$ cat config.mk
export PLATFORM = ihp-sg13g2
export DESIGN_NAME = urna_entrada
export DESIGN_NICKNAME = d
export VERILOG_FILES = /design/src/rtl/urna_entrada.sv
export SDC_FILE = /design/constraint.sdc
export NUM_CORES = 1
export LEC_CHECK = 0
export BUFFER_PORTS_ARGS = -buffer_cell sg13g2_buf_2
export CAP_MARGIN = 40
export CORE_AREA = 20 20 220 164
export DETAILED_ROUTE_END_ITERATION = 10
export DIE_AREA = 0 0 240 184
export MAX_ROUTING_LAYER = Metal4
export PLACE_DENSITY = 0.52
export RECOVER_POWER = 50
export SETUP_SLACK_MARGIN = 0.5
export SYNTH_ARGS = -nofsm -noshare
export SYNTH_HDL_FRONTEND = slang
export SYNTH_HIERARCHICAL = 1
export SYNTH_SLANG_ARGS = --single-unit
$ cat constraint.sdc
create_clock -name Clock -period 4.55 [get_ports Clock]
set_input_delay 0.91 -clock Clock [delete_from_list [all_inputs] [get_ports Clock]]
set_output_delay 0.91 -clock Clock [all_outputs]
set_load 0.05 [all_outputs]
$ cat src/rtl/urna_entrada.sv
// urna_entrada: conditions the raw DE2-115 pushbuttons and slide switches for
// the voting-machine core. Keys and switches are double-flopped, each key is
// debounced by its own FSM, and the resulting press events are arbitrated
// (Finish > Next > Valid) into registered single-cycle pulses. The block also
// counts the digits accepted for the current vote and ignores digits past four.
module urna_entrada #(
  parameter int DEBOUNCE_CYCLES = 500000,
  parameter int CNT_W           = 20
) (
  input  logic       Clock,
  input  logic       Reset,
  input  logic       KeyValid_n,
  input  logic       KeyNext_n,
  input  logic       KeyFinish_n,
  input  logic [3:0] SwDigit,
  output logic [3:0] Digit,
  output logic       Valid,
  output logic       Next,
  output logic       Finish,
  output logic [2:0] DigitCount
);

  // Key bit order everywhere: [0] Valid, [1] Next, [2] Finish.
  logic [2:0] key_p0;
  logic [2:0] key_p1;
  logic [3:0] sw_p0;
  logic [3:0] sw_p1;
  logic [2:0] press;

  // Two-flop synchronisers; keys reset to released, switches to zero.
  always_ff @(posedge Clock or negedge Reset) begin
    if (!Reset) begin
      key_p0 <= 3'b111;
      key_p1 <= 3'b111;
      sw_p0  <= 4'd0;
      sw_p1  <= 4'd0;
    end else begin
      // stage p0: first capture of the asynchronous pins
      key_p0 <= {KeyFinish_n, KeyNext_n, KeyValid_n};
      sw_p0  <= SwDigit;
      // stage p1: metastability-settled copy used by all downstream logic
      key_p1 <= key_p0;
      sw_p1  <= sw_p0;
    end
  end

  for (genvar k = 0; k < 3; k++) begin : g_deb
    urna_entrada_debounce #(
      .DEBOUNCE_CYCLES(DEBOUNCE_CYCLES),
      .CNT_W          (CNT_W)
    ) u_deb (
      .Clock (Clock),
      .Reset (Reset),
      .synced(key_p1[k]),
      .press (press[k])
    );
  end

  // Arbitrate coincident events and register the pulses, digit and count.
  // Losing events are dropped, never queued.
  always_ff @(posedge Clock or negedge Reset) begin
    if (!Reset) begin
      Valid      <= 1'b0;
      Next       <= 1'b0;
      Finish     <= 1'b0;
      Digit      <= 4'd0;
      DigitCount <= 3'd0;
    end else begin
      Valid  <= 1'b0;
      Next   <= 1'b0;
      Finish <= 1'b0;
      if (press[2]) begin
        Finish     <= 1'b1;
        DigitCount <= 3'd0;
      end else if (press[1]) begin
        Next       <= 1'b1;
        DigitCount <= 3'd0;
      end else if (press[0] && (DigitCount < 3'd4)) begin
        // Codes 10..15 are passed through; the core reads them as a null vote.
        Valid      <= 1'b1;
        Digit      <= sw_p1;
        DigitCount <= DigitCount + 3'd1;
      end
    end
  end

endmodule

// urna_entrada_debounce: press/release debouncer for one synchronised
// active-low key. A level must be seen for DEBOUNCE_CYCLES consecutive cycles
// to be accepted; 'press' is asserted combinationally in the cycle the press
// is accepted so the parent registers it on that same edge.
module urna_entrada_debounce #(
  parameter int DEBOUNCE_CYCLES = 500000,
  parameter int CNT_W           = 20
) (
  input  logic Clock,
  input  logic Reset,
  input  logic synced,
  output logic press
);

  typedef enum logic [1:0] {
    IDLE         = 2'd0,
    PRESS_WAIT   = 2'd1,
    PRESSED      = 2'd2,
    RELEASE_WAIT = 2'd3
  } state_t;

  // The count is bumped on the accepting edge, so acceptance is detected one
  // value early.
  localparam logic [CNT_W-1:0] LAST = CNT_W'(DEBOUNCE_CYCLES - 1);

  state_t           state;
  state_t           state_nxt;
  logic [CNT_W-1:0] count;
  logic [CNT_W-1:0] count_nxt;

  // State and counter register.
  always_ff @(posedge Clock or negedge Reset) begin
    if (!Reset) begin
      state <= IDLE;
      count <= '0;
    end else begin
      state <= state_nxt;
      count <= count_nxt;
    end
  end

  // Next-state, counter and press-event logic.
  always_comb begin
    state_nxt = state;
    count_nxt = count;
    press     = 1'b0;
    case (state)
      IDLE: begin
        if (!synced) begin
          state_nxt = PRESS_WAIT;
          count_nxt = CNT_W'(1);
        end
      end
      PRESS_WAIT: begin
        if (synced) begin
          state_nxt = IDLE;
          count_nxt = '0;
        end else if (count == LAST) begin
          state_nxt = PRESSED;
          count_nxt = '0;
          press     = 1'b1;
        end else begin
          count_nxt = count + CNT_W'(1);
        end
      end
      PRESSED: begin
        if (synced) begin
          state_nxt = RELEASE_WAIT;
          count_nxt = CNT_W'(1);
        end
      end
      RELEASE_WAIT: begin
        if (!synced) begin
          state_nxt = PRESSED;
          count_nxt = '0;
        end else if (count == LAST) begin
          state_nxt = IDLE;
          count_nxt = '0;
        end else begin
          count_nxt = count + CNT_W'(1);
        end
      end
      default: begin
        state_nxt = IDLE;
        count_nxt = '0;
      end
    endcase
  end

endmodule

==> impl_metrics.csv, run 1 <==
group,metric,value,unit
place,place_congestion,0.572,
worst_setup_path,startpoint_type,"flip-flop",
power_and_ir_drop,power.density,207,mW/mm2
global_route,use_metal3,8.58,%
final_layout,final_cell_area,0.00927,mm2
sta,max_slew_margin,80.6,%
logic_synthesis,netlist_area,0.00829,mm2
power_and_ir_drop,pwr-share-seq,56.7,%
sta,setup_ws,2.53,ns
power_and_ir_drop,switching_power,0.293,mW
route,dr.pass1.iters,4,
clocking,numCtsBuffers,17,
place,dpl_cell_area,0.00852,mm2
clocking,cts.sinks,90,
place,io_buffers,18,
final_layout,fin_cells,545,
worst_setup_path,crit_start,"g_deb[1].u_deb/count[1]",
place,dp_cells,522,
die,io_pins,19,
sta,tightest_slew,0.485,ns
final_layout,fin_nets,550,
run,maxCapViolCount,0,
worst_setup_path,crit_fanout,7,
global_route,grt_use_metal2,9.93,%
clocking,h-tree-depth,4,
logic_synthesis,syn_inst,491,
die,dieWidth,240,um
global_route,gr-usage-all-layers,6.39,%
die,design.core.area,0.0279,mm2
place,dp_slack,2.61,ns
power_and_ir_drop,power_frac_clock,40.5,%
route,postRouteAntennaNets,0,
global_route,grt_pass1_wl,23.9,mm
logic_synthesis,ys_seq_elements,90,
logic_synthesis,synth_area_leader_cell,"dfrbpq_1",
logic_synthesis,ys_warn_count,6,
sta,rsz0062_at_grt,"no",
logic_synthesis,yosysSeqAreaShare,53.2,%
global_route,gr-usage-metal4,0,%
global_route,antenna_found_initial,0,
worst_setup_path,rr_startpoint,"g_deb[1].u_deb/count[1]",
logic_synthesis,syn_nets,500,
route,wl_per_cell,26.8,um
worst_setup_path,crit_path_end_kind,"flip-flop",
power_and_ir_drop,p_int,1.63,mW
sta,drv_fanout,1,
route,drtIter0Drc,188,
die,die_y,184,um
sta,fin_tns_setup,0,ns
place,hpwlAfterDp,10.8,mm
worst_hold_path,min_from,"sw_p0[1]",
route,drc,0,
final_layout,layout_common_cells,"90 x dfrbpq_1, 78 x o21ai_1, 37 x nand2_1, 36 x inv_1, 34 x buf_1",
worst_setup_path,arrival,2.20,ns
sta,setup_viol,0,
route,avgViaCountPerCell,6.87,
power_and_ir_drop,ir_worst_vdd,0.00267,V
logic_synthesis,synth_area_leaders,"dfrbpq_1 53%, o21ai_1 8.5%, nand2_1 3.2%",
clocking,cts_tree,"built",
global_route,grt_overflow,0,
clocking,cts_resized,0,
outcome,status,"finished with violations",
sta,slew_viol_final,0,
sta,skew,0.0142,ns
sta,fin_crit_sh,44.3,%
route,route.vias.total,3743,
global_route,busiest_layer,"Metal2",
final_layout,postLayoutCoreUtil,33.2,%
power_and_ir_drop,p_leak,1210,nW
clocking,postCtsSetupRepairBufs,0,
sta,post-route-min-period,2.02,ns
sta,hold_viol,0,
worst_hold_path,hp-class,"flip-flop to flip-flop",
power_and_ir_drop,p_comb_share,2.7,%
clocking,clockBufferDepth,2,
global_route,grt_pass1_vias,3824,
clocking,ctsHoldBuffers,0,
global_route,grt_max_degree,17,
clocking,root_buffer,"buf_8",
die,nWellTaps,0,
final_layout,mostFrequentLayoutCell,"dfrbpq_1",
worst_setup_path,cp.required,4.73,ns
die,row_count,37,
final_layout,num_antenna_cells,0,
die,start_util,29.7,%
logic_synthesis,post_synth.cell_area_avg,16.9,um2
worst_setup_path,r2r_slack,2.53,ns
sta,max_freq,496,MHz
logic_synthesis,synth_cell_types,35,
power_and_ir_drop,p_sw_share,15.3,%
clocking,insertion_delay,0.30,ns
final_layout,final_layout_size_suffix_gt1_share,8.26,%
route,drt_wl_total,14.6,mm
logic_synthesis,synth_top_area_share,53.2,%
die,dieArea,0.0442,mm2
worst_setup_path,crit_type,"flip-flop to flip-flop",
clocking,clkTransAtPathRegs,0.03,ns
outcome,violations,"fanout limit",
final_layout,area_growth,11.8,%
## cell type report
| class | count | area (um2) |
|---|---|---|
| Multi-Input combinational cell | 353 | 3530 |
| Timing Repair Buffer | 49 | 383 |
| Inverter | 30 | 163 |
| Clock inverter | 6 | 32.7 |
| Sequential cell | 90 | 4410 |
| Fill cell | 1797 | 18700 |
| Clock buffer | 17 | 749 |
## flip-flops by register name (all words and copies together), names as in the netlist, 3 cells and up
signal             flops
sw_p0                  4
sw_p1                  4
key_p1                 3
g_deb.u_deb/state      6
DigitCount             3
Digit                  4
g_deb.u_deb/count     60
key_p0                 3
## cell usage after synthesis
| cell type | count |
|---|---|
| dfrbpq_1 | 90 |
| o21ai_1 | 78 |
| nand2_1 | 37 |
| inv_1 | 30 |
| nand3_1 | 29 |
| nand4_1 | 23 |
| a21oi_1 | 21 |
| and2_1 | 21 |
| nor3_1 | 20 |
| nor2_1 | 18 |
| a21o_1 | 16 |
| nand2b_1 | 10 |
| nor4_1 | 10 |
| buf_1 | 9 |
| mux2_1 | 9 |
| nor2b_1 | 9 |
| buf_2 | 8 |
| a22oi_1 | 6 |
| nor4_2 | 6 |
| xnor2_1 | 6 |
| xor2_1 | 6 |
| or2_1 | 5 |
| and3_1 | 3 |
| and4_1 | 3 |
| nor3_2 | 3 |
| a21oi_2 | 2 |
| a221oi_1 | 2 |
| or2_2 | 2 |
| or3_1 | 2 |
| or4_1 | 2 |
| buf_8 | 1 |
| nand2_2 | 1 |
| nand3b_1 | 1 |
| nor2_2 | 1 |
| nor2b_2 | 1 |
## power groups by stage
stage                     combinational, mW  clock [mW]  sequential [mW]
after floorplan                      0.0303           0             1.10
after global placement               0.0524           0             1.10
after detailed placement             0.0527           0             1.10
after CTS                            0.0530       0.795             1.09
after global routing                 0.0589       0.826             1.09
final                                0.0521       0.779             1.09
## critical path: stages, from the launching register on
cell and delay (ns):
dfrbpq_1 0.24, nand4_1 0.39, nor4_1 0.39, nand3_1 0.26
nor3_1 0.25, nor2_2 0.12, nand2_2 0.09, mux2_1 0.17
## cells by family (layout without fill, tap and decap cells)
family	after synthesis	in the layout	share of synthesized area, %
AND/OR/NAND/NOR	207	207	24.1
XOR/XNOR	12	12	2.10
buffers and inverters	48	102	3.92
flip-flops	90	90	53.2
AO/OA/AOI/OAI	125	125	14.8
multiplexers	9	9	1.97
## worst paths after layout
| kind | to | depth (start not counted) |
|---|---|---|
| worst max-delay path | Digit[2] | 7 |
| worst min-delay path | sw_p1[1] | 0 |
| worst max register to register | Digit[2] | 7 |
| worst min register to register | sw_p1[1] | 0 |
| max in group asynchronous | Digit[3] | 4 |
| min in group asynchronous | g_deb[2].u_deb/count[15] | 1 |
## routing by layer
layer / vias to the layer above / wire, um
Metal1: 1920 / -
Metal2: 1767 / 6830
Metal3: 56 / 7570
Metal4: 0 / 216
Metal5: - / 0
## metrics by stage
stage | hold WS (ns) | power (mW)
floorplan | 0.184 | 1.13
global placement | 0.187 | 1.15
detailed placement | 0.185 | 1.15
CTS | 0.194 | 1.94
global route | 0.199 | 1.97
finish | 0.192 | 1.92
(Power assumes the default switching activity.)
==> run 2, diff against run 1 <==
--- a/config.mk
+++ b/config.mk
@@ -11,7 +11,7 @@
 export DETAILED_ROUTE_END_ITERATION = 10
 export DIE_AREA = 0 0 240 184
 export MAX_ROUTING_LAYER = Metal4
-export PLACE_DENSITY = 0.52
+export PLACE_DENSITY = 0.54
 export RECOVER_POWER = 50
 export SETUP_SLACK_MARGIN = 0.5
 export SYNTH_ARGS = -nofsm -noshare
==> constraint.sdc (replaced) <==
create_clock -name Clock -period 1.8 [get_ports Clock]
set_input_delay 0.36 -clock Clock [delete_from_list [all_inputs] [get_ports Clock]]
set_output_delay 0.36 -clock Clock [all_outputs]
set_load 0.05 [all_outputs]
==> impl_metrics.csv, run 2 (same netlist as run 1, synthesis figures left out) <==
group,metric,value,unit
clocking,cts.sinks,90,
worst_setup_path,r2r_end,"Digit[3]",
die,io_pins,19,
sta,max_slew_margin,89.4,%
route,drtIter0Drc,166,
die,die_y,184,um
worst_hold_path,hp-class,"input pin to flip-flop",
final_layout,largest-register,"g_deb.u_deb/count",
worst_setup_path,cp.required,1.98,ns
worst_setup_path,startpoint_type,"flip-flop",
global_route,grt_max_degree,17,
final_layout,regArea,0.00446,mm2
global_route,grt_pass1_wl,24.0,mm
sta,setup_viol,0,
sta,fin_crit_sh,74.9,%
die,dieArea,0.0442,mm2
route,drc,0,
worst_setup_path,rr_startpoint,"g_deb[1].u_deb/count[10]",
route,drt_wl_total,15.2,mm
outcome,status,"finished with violations",
worst_setup_path,cp_slowest_stage_delay,0.22,ns
worst_hold_path,min_to,"sw_p0[3]",
sta,hold_viol,0,
clocking,cts_tree,"built",
worst_hold_path,hold_path_depth,1,
worst_setup_path,crit_type,"flip-flop to flip-flop",
clocking,insertion_delay,0.29,ns
sta,fin_tns_setup,0,ns
place,io_buffers,18,
final_layout,multi_input_area,0.00366,mm2
route,wl_per_cell,23.8,um
clocking,clockBufferDepth,2,
route,postRouteAntennaNets,0,
final_layout,area_growth,23.0,%
worst_hold_path,min_from,"SwDigit[3]",
route,route.vias.total,4019,
route,dr.pass1.iters,4,
final_layout,mostFrequentLayoutCell,"buf_1",
place,place_congestion,0.583,
clocking,h-tree-depth,4,
worst_setup_path,r2r.worst_path.cells,7,
clocking,numCtsBuffers,17,
sta,skew,0.00522,ns
die,start_util,29.7,%
global_route,grt_overflow,0,
power_and_ir_drop,power,4.96,mW
die,nWellTaps,0,
worst_setup_path,cpMaxStageDelayCell,"or4_1",
final_layout,layout_common_cells,"114 x buf_1, 78 x o21ai_1, 63 x dfrbpq_1, 35 x inv_1, 34 x nand2_1",
final_layout,fillers,1781,
sta,tightest_slew,0.265,ns
outcome,violations,"fanout limit",
power_and_ir_drop,ir_worst_vdd,0.0228,V
worst_setup_path,r2r_slack,0.45,ns
final_layout,num_antenna_cells,0,
global_route,antenna_found_initial,0,
sta,rsz0062_at_grt,"yes",
die,dieWidth,240,um
power_and_ir_drop,power.density,486,mW/mm2
power_and_ir_drop,p_leak,1160,nW
final_layout,reg_top3,"g_deb.u_deb/count x60, g_deb.u_deb/state x6",
final_layout,largest_register_ffs,60,
final_layout,final_layout_size_suffix_gt1_share,17.2,%
sta,post-route-min-period,1.35,ns
die,row_count,37,
worst_setup_path,cp_cell_sequence,"or4_1 -> nor4_2 -> nand3_1 -> nor3_2 -> nor2_2 -> nand2_2 -> mux2_1",
place,hpwlAfterDp,10.1,mm
run,maxCapViolCount,0,
sta,max_freq,742,MHz
clocking,ctsHoldBuffers,0,
sta,drv_fanout,1,
clocking,root_buffer,"buf_8",
sta,slew_viol_final,0,
global_route,grt_pass1_vias,3996,
worst_setup_path,crit_fanout,5,
die,design.core.area,0.0279,mm2
worst_setup_path,arrival,1.53,ns
global_route,gr-usage-all-layers,6.30,%
final_layout,fin_nets,637,
route,avgViaCountPerCell,6.27,
clocking,clkTransAtPathRegs,0.03,ns
worst_setup_path,crit_path_end_kind,"flip-flop",
sta,whs,0.150,ns
run 2: cell count changes in the layout (fill, tap and decap cells not counted), moves of 5 or more:
cell,previous run,this run
buf_1,34,114
buf_2,15,27
dfrbpq_1,90,63
dfrbpq_2,0,27
nor3_1,21,16
nor3_2,2,7
nor4_1,12,6
nor4_2,4,10
run 2: worst max path at each step:
stage	startpoint	endpoint	slack (ns)	cells past startpoint
floorplan	g_deb[0].u_deb/count[0]	Digit[0]	0.26	7
CTS	g_deb[0].u_deb/count[10]	Digit[3]	0.40	7
detailed placement	g_deb[0].u_deb/count[13]	Digit[1]	0.15	7
global placement	g_deb[2].u_deb/count[1]	Digit[1]	0.20	8
finish	g_deb[1].u_deb/count[10]	Digit[3]	0.45	7
global route	g_deb[0].u_deb/count[13]	Digit[1]	0.33	7
run 2: cell type report:
class	count	area share, %
timing repair buffer	136	10.4
clock inverter	6	0.320
inverter	30	1.62
sequential	90	43.7
clock buffer	26	7.99
multi-input combinational	353	35.9
run 2: what timing repair did:
action / in CTS / in global routing
setup buffers: 28 / 53
pin swaps: 19 / 29
setup endpoints to repair: 27 / 51
gates resized for setup: 15 / 35
run 2: worst max-delay path: cells and delay by family (launching register included):
family,cells,cell delay (ns)
and+or+nand+nor,6,0.88
DFF,1,0.19
muxes,1,0.17
run 2: where the power goes:
group	internal [mW]	switching (mW)	total [mW]
sequential	2.74	0.0130	2.75
combinational	0.0476	0.106	0.154
clock	1.40	0.654	2.05
run 2: layer usage:
layer	track usage, %	vias to the layer above	wire (um)
Metal5	-	-	0
Metal2	10.6	1831	7810
Metal4	0	0	289
Metal1	-	2110	-
Metal3	7.85	78	7130
run 2: stage by stage:
| stage | cells | setup slack [ns] | instance area [um2] | utilization, % |
|---|---|---|---|---|
| after global routing | 641 | 0.334 | 10200 | 36.5 |
| after detailed placement | 528 | 0.153 | 8580 | 30.7 |
| after floorplan | 491 | 0.260 | 8310 | - |
| after CTS | 588 | 0.402 | 9720 | 34.8 |
| final | 641 | 0.452 | 10200 | 36.5 |
| after global placement | 528 | 0.204 | 8580 | 30.7 |
==> run 3, diff against run 2 <==
--- a/config.mk
+++ b/config.mk
@@ -11,7 +11,7 @@
 export DETAILED_ROUTE_END_ITERATION = 10
 export DIE_AREA = 0 0 240 184
 export MAX_ROUTING_LAYER = Metal4
-export PLACE_DENSITY = 0.54
+export PLACE_DENSITY = 0.52
 export RECOVER_POWER = 50
 export SETUP_SLACK_MARGIN = 0.5
 export SYNTH_ARGS = -nofsm -noshare
==> constraint.sdc (replaced) <==
create_clock -name Clock -period 1.3 [get_ports Clock]
set_input_delay 0.26 -clock Clock [delete_from_list [all_inputs] [get_ports Clock]]
set_output_delay 0.26 -clock Clock [all_outputs]
set_load 0.05 [all_outputs]
==> impl_metrics.csv, run 3 (same netlist as run 1, synthesis figures left out) <==
group,metric,value,unit
outcome,status,"finished with violations",
outcome,violations,"fanout limit, setup timing",
power_and_ir_drop,switching_power,1.12,mW
global_route,grt_pass1_vias,4592,
final_layout,reg_top3,"g_deb.u_deb/count x60, g_deb.u_deb/state x6",
route,metal3_wirelength,8.20,mm
final_layout,largest_register_ffs,60,
die,row_count,37,
worst_setup_path,startpoint_type,"flip-flop",
die,dieWidth,240,um
die,die_y,184,um
die,dieArea,0.0442,mm2
final_layout,fin_nets,744,
worst_setup_path,cp.required,1.46,ns
final_layout,final_layout_size_suffix_gt1_share,28.9,%
final_layout,final_cell_area,0.0118,mm2
die,io_pins,19,
route,wl_per_cell,24.4,um
clocking,numCtsBuffers,17,
route,avgViaCountPerCell,6.00,
clocking,ctsHoldBuffers,0,
sta,post-route-min-period,1.49,ns
power_and_ir_drop,p_int,5.86,mW
power_and_ir_drop,p_comb_share,4.6,%
sta,drv_fanout,1,
run,maxCapViolCount,0,
global_route,grt_overflow,0,
clocking,root_buffer,"buf_8",
clocking,clockBufferDepth,2,
final_layout,fin_cells,747,
final_layout,area_growth,42.6,%
global_route,gr-usage-all-layers,7.52,%
global_route,antenna_found_initial,0,
die,design.core.area,0.0279,mm2
die,nWellTaps,0,
sta,setup_ws,-0.186,ns
power_and_ir_drop,ir_worst_vdd,0.00522,V
place,dpl_cell_area,0.00936,mm2
clocking,clkTransAtPathRegs,0.03,ns
sta,setup_viol,12,
route,drt_wl_total,18.2,mm
sta,fin_crit_sh,114,%
worst_setup_path,crit_path_end_kind,"flip-flop",
clocking,h-tree-depth,4,
sta,tightest_slew,0.239,ns
place,hpwlAfterDp,11.9,mm
final_layout,mostFrequentLayoutCell,"buf_1",
route,drc,0,
global_route,grt_pass1_wl,28.5,mm
route,postRouteAntennaNets,0,
route,metal2_length,9.56,mm
sta,skew,0.00542,ns
power_and_ir_drop,p_sw_share,16.0,%
final_layout,num_antenna_cells,0,
worst_setup_path,rr_startpoint,"g_deb[0].u_deb/count[3]",
place,place_congestion,0.576,
place,io_buffers,18,
place,dp_cells,609,
die,start_util,29.7,%
clocking,cts.sinks,90,
power_and_ir_drop,p_leak,1090,nW
worst_setup_path,arrival,1.65,ns
final_layout,fillers,1697,
sta,max_slew_margin,90.5,%
worst_setup_path,crit_fanout,3,
route,drtIter0Drc,284,
worst_hold_path,hp-class,"input pin to flip-flop",
worst_setup_path,crit_start,"g_deb[0].u_deb/count[3]",
place,dp_slack,-0.183,ns
worst_hold_path,min_from,"SwDigit[1]",
route,wl_metal4,464,um
power_and_ir_drop,power.density,590,mW/mm2
global_route,grt_max_degree,17,
route,dr.pass1.iters,4,
clocking,insertion_delay,0.29,ns
power_and_ir_drop,power,6.97,mW
sta,rsz0062_at_grt,"yes",
sta,slew_viol_final,0,
final_layout,layout_common_cells,"157 x buf_1, 78 x o21ai_1, 60 x dfrbpq_1, 55 x buf_2, 34 x buf_8",
sta,hold_viol,0,
sta,max_freq,673,MHz
clocking,cts_tree,"built",
sta,fin_tns_setup,-1.30,ns
route,route.vias.total,4483,
final_layout,largest-register,"g_deb.u_deb/count",
power_and_ir_drop,pwr-share-seq,54.7,%
power_and_ir_drop,power_frac_clock,40.7,%
worst_setup_path,crit_type,"flip-flop to flip-flop",
## run 3: cell count changes in the layout (fill, tap and decap cells not counted), moves of 4 or more
cell / before / now
a21oi_1: 21 / 4
a21oi_2: 2 / 19
buf_1: 114 / 157
buf_2: 27 / 55
buf_8: 1 / 34
inv_1: 35 / 31
inv_2: 1 / 5
nand2_1: 34 / 28
nand2_2: 4 / 10
## run 3: routing by layer
layer,vias to the layer above,GRT usage [%],share of wire [%]
Metal1,2321,-,-
Metal2,2061,13.1,52
Metal3,101,9.00,45
Metal4,0,0.0400,2.5
Metal5,-,-,0
## run 3: power groups by stage
stage / combinational [mW] / clock [mW] / sequential (mW)
floorplan: 0.126 / 0 / 3.85
global placement: 0.223 / 0 / 3.84
detailed placement: 0.229 / 0 / 3.84
CTS: 0.292 / 2.89 / 3.81
global route: 0.350 / 2.99 / 3.81
finish: 0.321 / 2.84 / 3.81
## run 3: repair_timing
action / CTS / global route
gates resized for setup: 125 / 36
gates cloned: 0 / 0
endpoints found under the setup margin: 83 / 85
pin swaps: 63 / 67
setup buffers: 79 / 28
## run 3: critical path: stages, from the launching register on
cell	delay [ns]
dfrbpq_2	0.18
nand4_1	0.19
nor4_2	0.20
nand3_1	0.13
buf_1	0.10
buf_1	0.07
buf_1	0.08
buf_1	0.07
buf_1	0.06
buf_1	0.06
buf_1	0.06
buf_2	0.08
o21ai_1	0.09
## run 3: worst paths after layout
kind | to | slack (ns) | cells after the start
worst min register to register | key_p1[2] | 0.20 | 0
min in group asynchronous | g_deb[0].u_deb/count[15] | 0.46 | 2
worst min-delay path | sw_p0[1] | 0.05 | 1
worst max register to register | g_deb[0].u_deb/state[1] | -0.19 | 12
max in group asynchronous | g_deb[2].u_deb/count[1] | 0.47 | 3
worst max-delay path | g_deb[0].u_deb/state[1] | -0.19 | 12
## run 3: per-stage QoR
| stage | hold slack [ns] | util [%] |
|---|---|---|
| floorplan | 0.184 | - |
| global placement | 0.185 | 33.5 |
| detailed placement | 0.184 | 33.5 |
| CTS | 0.0387 | 40.9 |
| global route | 0.0249 | 42.3 |
| finish | 0.0522 | 42.3 |
## run 3: final cells by class
| cell class | instances | area (um2) | share of cell area [%] |
|---|---|---|---|
| Clock inverter | 6 | 32.7 | 0.276 |
| Clock buffer | 25 | 807 | 6.83 |
| Inverter | 30 | 172 | 1.46 |
| Multi-Input combinational cell | 353 | 3840 | 32.5 |
| Sequential cell | 90 | 4460 | 37.8 |
| Timing Repair Buffer | 243 | 2510 | 21.2 |
